<file path="config.mk">
export PLATFORM = ihp-sg13g2
export DESIGN_NAME = frame_sync_descrambler
export DESIGN_NICKNAME = d
export VERILOG_FILES = /design/src/rtl/frame_sync_descrambler.sv
export SDC_FILE = /design/constraint.sdc
export NUM_CORES = 1
export LEC_CHECK = 0
export CORE_ASPECT_RATIO = 0.9
export CORE_MARGIN = 17
export CORE_UTILIZATION = 56
export CTS_CLUSTER_DIAMETER = 60
export DETAILED_ROUTE_END_ITERATION = 12
export DONT_BUFFER_PORTS = 1
export PLACE_DENSITY = 0.82
export SYNTH_ARGS = -nofsm -noshare
export SYNTH_HDL_FRONTEND = slang
export SYNTH_SLANG_ARGS = --single-unit
</file>
<file path="constraint.sdc">
create_clock -name clk -period 1.42 [get_ports clk]
set_clock_uncertainty 0.1 [all_clocks]
set_input_delay 0.071 -clock clk [delete_from_list [all_inputs] [get_ports clk]]
set_output_delay 0.071 -clock clk [all_outputs]
set_load 0.02 [all_outputs]
</file>
<file path="src/rtl/frame_sync_descrambler.sv">
// Frame-synchronised descrambler: hunts for SYNC_WORD, confirms lock over several frames and
// removes the x^15+x^14+1 additive keystream from each payload, reseeding at every frame boundary.
module frame_sync_descrambler #(
   parameter int                  SYNC_LEN   = 8,
   parameter logic [SYNC_LEN-1:0] SYNC_WORD  = 8'h47,
   parameter int                  FRAME_LEN  = 1496,
   parameter logic [14:0]         LFSR_SEED  = 15'h57E5,
   parameter int                  LOCK_CNT   = 3,
   parameter int                  UNLOCK_CNT = 2
) (
   input  logic clk,
   input  logic rst,
   input  logic in_valid,
   input  logic serial_in,
   output logic data_out,
   output logic data_valid,
   output logic frame_start,
   output logic locked,
   output logic sync_err
);

   localparam int POS_W   = $clog2(FRAME_LEN);
   localparam int WIN_W   = (SYNC_LEN > 1) ? $clog2(SYNC_LEN) : 1;
   localparam int MATCH_W = $clog2(LOCK_CNT + 1);
   localparam int MISS_W  = $clog2(UNLOCK_CNT + 1);

   typedef enum logic [1:0] {
      HUNT   = 2'd0,
      CHECK  = 2'd1,
      LOCKED = 2'd2
   } state_t;

   state_t              state_r;
   logic [14:0]         lfsr_r;
   logic [SYNC_LEN-2:0] sr_r;
   logic [POS_W-1:0]    pos_r;
   logic                in_win_r;
   logic [WIN_W-1:0]    win_cnt_r;
   logic [MATCH_W-1:0]  match_r;
   logic [MISS_W-1:0]   miss_r;

   logic [SYNC_LEN-1:0] sr_next_s;
   logic                hit_s;
   logic                win_end_s;
   logic                pos_last_s;

   function automatic logic [14:0] lfsr_step(input logic [14:0] l);
      return {l[13:0], l[14] ^ l[13]};
   endfunction

   // Sync-word compare including the current bit, plus frame-position decodes.
   always_comb begin
      sr_next_s  = {sr_r, serial_in};
      hit_s      = (sr_next_s == SYNC_WORD);
      win_end_s  = in_win_r && (win_cnt_r == WIN_W'(SYNC_LEN - 1));
      pos_last_s = (pos_r == POS_W'(FRAME_LEN - 1));
   end

   // Framing FSM, keystream generator and registered outputs.
   always_ff @(posedge clk or negedge rst) begin
      if (!rst) begin
         state_r     <= HUNT;
         lfsr_r      <= LFSR_SEED;
         sr_r        <= '0;
         pos_r       <= '0;
         in_win_r    <= 1'b0;
         win_cnt_r   <= '0;
         match_r     <= '0;
         miss_r      <= '0;
         data_out    <= 1'b0;
         data_valid  <= 1'b0;
         frame_start <= 1'b0;
         locked      <= 1'b0;
         sync_err    <= 1'b0;
      end else begin
         data_out    <= 1'b0;
         data_valid  <= 1'b0;
         frame_start <= 1'b0;
         sync_err    <= 1'b0;
         if (in_valid) begin
            sr_r <= sr_next_s[SYNC_LEN-2:0];
            case (state_r)
               HUNT: begin
                  if (hit_s) begin
                     state_r   <= (LOCK_CNT == 1) ? LOCKED : CHECK;
                     locked    <= (LOCK_CNT == 1);
                     match_r   <= MATCH_W'(1);
                     miss_r    <= '0;
                     lfsr_r    <= LFSR_SEED;
                     pos_r     <= '0;
                     in_win_r  <= 1'b0;
                     win_cnt_r <= '0;
                  end
               end
               CHECK, LOCKED: begin
                  if (!in_win_r) begin
                     lfsr_r <= lfsr_step(lfsr_r);
                     if (state_r == LOCKED) begin
                        data_out    <= serial_in ^ lfsr_r[0];
                        data_valid  <= 1'b1;
                        frame_start <= (pos_r == POS_W'(0));
                     end
                     if (pos_last_s) begin
                        in_win_r  <= 1'b1;
                        win_cnt_r <= '0;
                     end else begin
                        pos_r <= pos_r + POS_W'(1);
                     end
                  end else if (!win_end_s) begin
                     win_cnt_r <= win_cnt_r + WIN_W'(1);
                  end else begin
                     // Frame boundary: always reseed so a locked receiver flywheels over a bad sync.
                     in_win_r  <= 1'b0;
                     win_cnt_r <= '0;
                     pos_r     <= '0;
                     lfsr_r    <= LFSR_SEED;
                     if (state_r == CHECK) begin
                        if (hit_s) begin
                           match_r <= match_r + MATCH_W'(1);
                           if ((match_r + MATCH_W'(1)) == MATCH_W'(LOCK_CNT)) begin
                              state_r <= LOCKED;
                              locked  <= 1'b1;
                              miss_r  <= '0;
                           end
                        end else begin
                           state_r <= HUNT;
                           match_r <= '0;
                        end
                     end else begin
                        if (hit_s) begin
                           miss_r <= '0;
                        end else begin
                           sync_err <= 1'b1;
                           if ((miss_r + MISS_W'(1)) == MISS_W'(UNLOCK_CNT)) begin
                              state_r <= HUNT;
                              locked  <= 1'b0;
                              miss_r  <= '0;
                              match_r <= '0;
                           end else begin
                              miss_r <= miss_r + MISS_W'(1);
                           end
                        end
                     end
                  end
               end
               default: begin
                  state_r <= HUNT;
                  locked  <= 1'b0;
               end
            endcase
         end
      end
   end

endmodule

</file>
==> flow_summary.ini, run 1 <==
[sta]
post-route-min-period_ns = 1.404
finalHoldViolCount = 0
period_share = 0.9889
setup_viol = 0
drv_fanout = 1
fin_ws_ns = 0.01571
timing.fmax_mhz = 712.1
maxSlewViolCount = 0
rsz0062_at_grt = true
fin_setup_tns_ns = 0
maxSlewHeadroom = 0.9115
worstMarginPinSlew_ns = 0.2219

[floorplan]
placementRows = 22
tapCellCount = 0
die_area_mm2 = 0.01531
die_w_um = 128.5
dieHeight_um = 119.1
start_util = 0.5758
core-area_mm2 = 0.007824
io_pins = 9

[flow_run]
maxCapViolCount = 0

[routing]
wire_per_inst_um = 23.82
drc_errors = 0
drt_iter0_markers = 143
antenna_left = 0
firstDrtPassIters = 4
via_per_inst = 6.737
vias = 2001
wl_um = 7075

[critical_path]
ff2ff_path_depth = 8
arrival_ns = 1.42
crit_start = sr_r[2]
path_class = reg2reg
required_ns = 1.43
cp_max_fo = 7
reg2reg_from = sr_r[2]
cp-start-kind = flop
rr_endpoint = pos_r[10]
end_kind = flop
regToRegSetupSlack_ns = 0.02

[synthesis]
synth_area_leader_cell = dfrbpq_1
synth.distinct_cells = 32
synth.cell_area_mm2 = 0.004505
synthCells = 257
yosys_warnings = 1
synth_area_leaders = dfrbpq_1, mux2_1, o21ai_1
synth_top_area_share = 0.5220
synth-seq-cells = 48
syn_nets = 261
avgSynthCellArea_um2 = 17.53
seq_area_frac_synth = 0.5220

[cells_and_area]
n_antenna_cell = 0
fin_nets = 303
fillers = 410
postLayoutCellArea_mm2 = 0.004919
fin_cells = 297
drive_gt1_frac = 0.09764
area_growth_pct = 9.182
final_util = 0.6287

[run_status]
violations = max-fanout violations
status = finished, violations left

[clocking]
clk_latency_ns = 0.24
h-tree-depth = 3
clock-root-buffer = buf_4
clockBufferDepth = 2
cts_sinks = 48
path_clk_slew_ns = 0.05
tritoncts = built
numCtsBuffers = 9

[grt]
gr-usage-all-layers = 0.06856
grt_pass1_wl_um = 11780
first_global_vias = 2015
grt_antenna_before_repair = 0
grt_overflow = 0
grt_max_degree = 49

[min_path]
worstHoldStart = in_valid
min_path_type = in2reg
hold_path_depth = 5
hold_path_end = pos_r[6]

[placed_design]
place_inst = 269
gp_congestion = 0.4355
hpwl_um = 4707
port_buffers = 0
preCtsSetupSlack_ns = 0.009309
place_area_mm2 = 0.004547

[power]
p_per_area_mw_per_mm2 = 811.4
ir_worst_vdd_mv = 5.668
p_leak_nw = 203.1
==> routing by layer <==
layer,routed length [um],global-route usage,vias up
Metal1,-,-,1037
Metal5,8,0,-
Metal3,3144,0.1184,68
Metal4,309,0.001842,2
Metal2,3613,0.1581,894
==> cell type report <==
class                   count  area, um^2  share of cell area
repair buffers             44       433.6             0.08816
flip-flops and latches     48        2353              0.4784
inverters                   7       39.92            0.008115
clock buffers               9       130.6             0.02656
multi-input cells         189        1961              0.3987
==> worst max-delay path, stage by stage (launching register included) <==
cell and delay [ns]:
dfrbpq_2 0.19, or4_1 0.24, o21ai_1 0.13, buf_2 0.12, nand4_1 0.13, buf_2 0.14
buf_1 0.07, o21ai_1 0.08, a21oi_1 0.08
==> kinds of logic after synthesis <==
group,synth area share
DFF,0.5220
xor gates and xnor gates,0.02255
muxes,0.06082
AOI/OAI and AO/OA,0.1075
and+or+nand+nor,0.2416
buffers and inverters,0.04551
==> layout by cell type (no fill, tap or decap), types with 4 or more instances in the layout <==
| master | instances |
|---|---|
| a21o_1 | 5 |
| a21oi_1 | 11 |
| and2_1 | 5 |
| and4_1 | 5 |
| buf_1 | 29 |
| buf_2 | 9 |
| buf_4 | 9 |
| dfrbpq_1 | 47 |
| inv_1 | 6 |
| mux2_1 | 14 |
| nand2_1 | 25 |
| nand2b_1 | 6 |
| nand3_1 | 10 |
| nand4_1 | 11 |
| nor2_1 | 21 |
| nor2b_1 | 4 |
| nor3_1 | 9 |
| nor4_1 | 7 |
| o21ai_1 | 26 |
| or3_1 | 5 |
| xor2_1 | 5 |
==> sequential cells by signal (all words and copies together), names as in the netlist <==
signal and flops:
sync_err 1, miss_r 2, locked 1, sr_r 7
data_valid 1, state_r 2, match_r 2, frame_start 1
win_cnt_r 3, data_out 1, lfsr_r 15, in_win_r 1
pos_r 11
==> timing repair <==
| item | 4_1_cts | 5_1_grt |
|---|---|---|
| setup endpoints to repair | 1 | 26 |
| pin swaps | 0 | 14 |
| setup buffers | 0 | 12 |
| hold buffers | 2 | 2 |
| hold endpoints to repair | 67 | 48 |
| resized for setup | 1 | 9 |
==> power breakdown <==
part / total, mW / internal, mW / switching, mW
Sequential: 2.47 / 2.29 / 0.186
Combinational: 1.00 / 0.493 / 0.511
Clock: 0.515 / 0.233 / 0.282
==> cell usage after synthesis <==
library cell  instances
a21o_1                5
a21oi_1              12
a221oi_1              3
a22oi_1               3
and2_1                5
and3_1                1
and4_1                5
buf_1                 7
buf_4                 3
buf_8                 3
dfrbpq_1             48
inv_1                 6
inv_2                 1
mux2_1               14
mux2_2                1
nand2_1              25
nand2b_1              6
nand3_1              10
nand3b_1              1
nand4_1              11
nor2_1               21
nor2_2                2
nor2b_1               4
nor3_1               10
nor4_1                7
o21ai_1              26
or2_1                 2
or2_2                 1
or3_1                 5
or4_1                 2
xnor2_1               2
xor2_1                5
==> how the worst max path moves through the flow <==
stage                      endpoint  cells after the start
after CTS                 lfsr_r[3]                      6
after detailed placement   pos_r[9]                      6
after global routing      pos_r[10]                      8
after global placement     pos_r[9]                      6
after floorplan            pos_r[8]                      6
final                     pos_r[10]                      8
==> per-stage QoR <==
stage                     hold slack, ns  total power [mW]
after CTS                        -0.1716             3.896
final                            0.02244             3.991
after global routing             0.02533             4.208
after floorplan                  0.06801             3.161
after detailed placement         0.08317             3.375
after global placement           0.08407             3.338
No activity file was read; power rests on OpenSTA's default activity.
==> inputs of run 2 (changes only) <==
CORE_MARGIN = unset   (was 17)
RECOVER_POWER = 50   (was unset)
==> flow_summary.ini, run 2 (synthesis results as in run 1) <==
[clocking]
clockBufferDepth = 2
path_clk_slew_ns = 0.04
tritoncts = built
numCtsBuffers = 9
h-tree-depth = 3
clk_latency_ns = 0.23
cts_sinks = 48
clock-root-buffer = buf_4

[critical_path]
path_class = reg2reg
arrival_ns = 1.39
end_kind = flop
required_ns = 1.42
ff2ff_path_depth = 6
cp-start-kind = flop
cp_max_fo = 3
reg2reg_from = sr_r[3]
crit_start = sr_r[3]

[grt]
grt_max_degree = 49
grt_antenna_before_repair = 0
grt_overflow = 0
gr-usage-all-layers = 0.06498
first_global_vias = 1966
grt_pass1_wl_um = 11480

[cells_and_area]
largest_register = lfsr_r
drive_gt1_frac = 0.1034
area_growth_pct = 6.645
n_antenna_cell = 0
largest_register_ffs = 15
final_cell_mix = dfrbpq_1, o21ai_1, nand2_1, buf_1, nor2_1
multiInputGateArea_mm2 = 0.001961
final_util = 0.6141
final_common_cell = dfrbpq_1
reg_top3 = lfsr_r x15, pos_r x11, sr_r x7
fin_nets = 296
fillers = 391
regArea_mm2 = 0.002361

[sta]
post-route-min-period_ns = 1.385
worstMarginPinSlew_ns = 0.6365
drv_fanout = 1
timing.fmax_mhz = 722.0
maxSlewHeadroom = 0.7462
setup_viol = 0
finalHoldViolCount = 0
maxSlewViolCount = 0
fin_ws_ns = 0.03494
fin_setup_tns_ns = 0
period_share = 0.9754

[floorplan]
io_pins = 9
tapCellCount = 0
placementRows = 22
dieHeight_um = 120.1
core-area_mm2 = 0.007824
die_area_mm2 = 0.01556
start_util = 0.5758
die_w_um = 129.5

[placed_design]
gp_congestion = 0.4355
hpwl_um = 4792
preCtsSetupSlack_ns = 0.05919
port_buffers = 0

[power]
switching_share = 0.2442
totalPowerFinal_mw = 3.930
ir_worst_vdd_mv = 5.163
switchingPower_uw = 959.8
p_per_area_mw_per_mm2 = 817.9
p_int_mw = 2.970
pwr-share-comb = 0.237
pwr-share-clk = 0.130
seqPwrFrac = 0.633
p_leak_nw = 212.9

[flow_run]
maxCapViolCount = 0

[routing]
antenna_left = 0
vias = 2027
drc_errors = 0
wire_per_inst_um = 24.85
wl_um = 7206
firstDrtPassIters = 4
via_per_inst = 6.990
drt_iter0_markers = 132

[min_path]
hold_path_depth = 5
worstHoldStart = in_valid
min_path_type = in2reg

[run_status]
status = finished, violations left
violations = max-fanout violations
## run 2: cell types whose count changed in the layout (fill, tap and decap cells not counted)
cell	previous run	this run
nand2b_1	6	5
buf_16	1	0
dfrbpq_1	47	43
dfrbpq_2	1	5
nand2b_2	0	1
buf_1	29	25
buf_8	2	0
a21oi_2	1	0
a21oi_1	11	12
## run 2: final cells by class
class                      count  area share
inverter                       7    0.008308
timing repair buffer          37     0.06495
sequential                    48      0.4913
multi-input combinational    189      0.4082
clock buffer                   9     0.02719
## run 2: final timing paths
kind / to / slack, ns
worst min register to register: miss_r[1] / 0.18
worst max-delay path: pos_r[2] / 0.03
worst min-delay path: pos_r[6] / 0.03
worst max register to register: pos_r[2] / 0.03
max in group asynchronous: pos_r[10] / 0.32
min in group asynchronous: match_r[0] / 0.86
## run 2: repair_timing
item / CTS / global route
hold buffers: 2 / 2
endpoints found under the setup margin: 0 / 19
setup buffers: 0 / 6
endpoints found under the hold margin: 67 / 48
resized for setup: 0 / 12
## run 2: power by group through the flow
stage | combinational [mW] | sequential (mW) | clock (mW)
floorplan | 0.728 | 2.43 | 0
global placement | 0.818 | 2.49 | 0
detailed placement | 0.854 | 2.49 | 0
CTS | 0.862 | 2.47 | 0.528
global route | 1.05 | 2.51 | 0.570
finish | 0.933 | 2.49 | 0.510
## run 2: routing by layer
metal | global-route usage | routed length, um | share of wire | up-vias
Metal3 | 0.1040 | 2992 | 0.42 | 63
Metal5 | 0 | 41 | 0.0057 | -
Metal1 | - | - | - | 1024
Metal4 | 0.0009127 | 382 | 0.053 | 4
Metal2 | 0.1612 | 3789 | 0.53 | 936
## run 2: through the flow
step                hold slack [ns]  instances  area, um^2
finish                      0.03061        290        4805
global route                0.03342        290        4805
CTS                         -0.1651        279        4683
detailed placement          0.08346        268        4520
global placement            0.08510        268        4520
floorplan                   0.06801        257        4505
## run 2: worst max-delay path, cell delays in order, from the launching register on
cell and delay, ns:
dfrbpq_2 0.19, or4_1 0.26, o21ai_1 0.18, buf_2 0.13, nand4_1 0.14, or3_1 0.18, a21oi_1 0.08
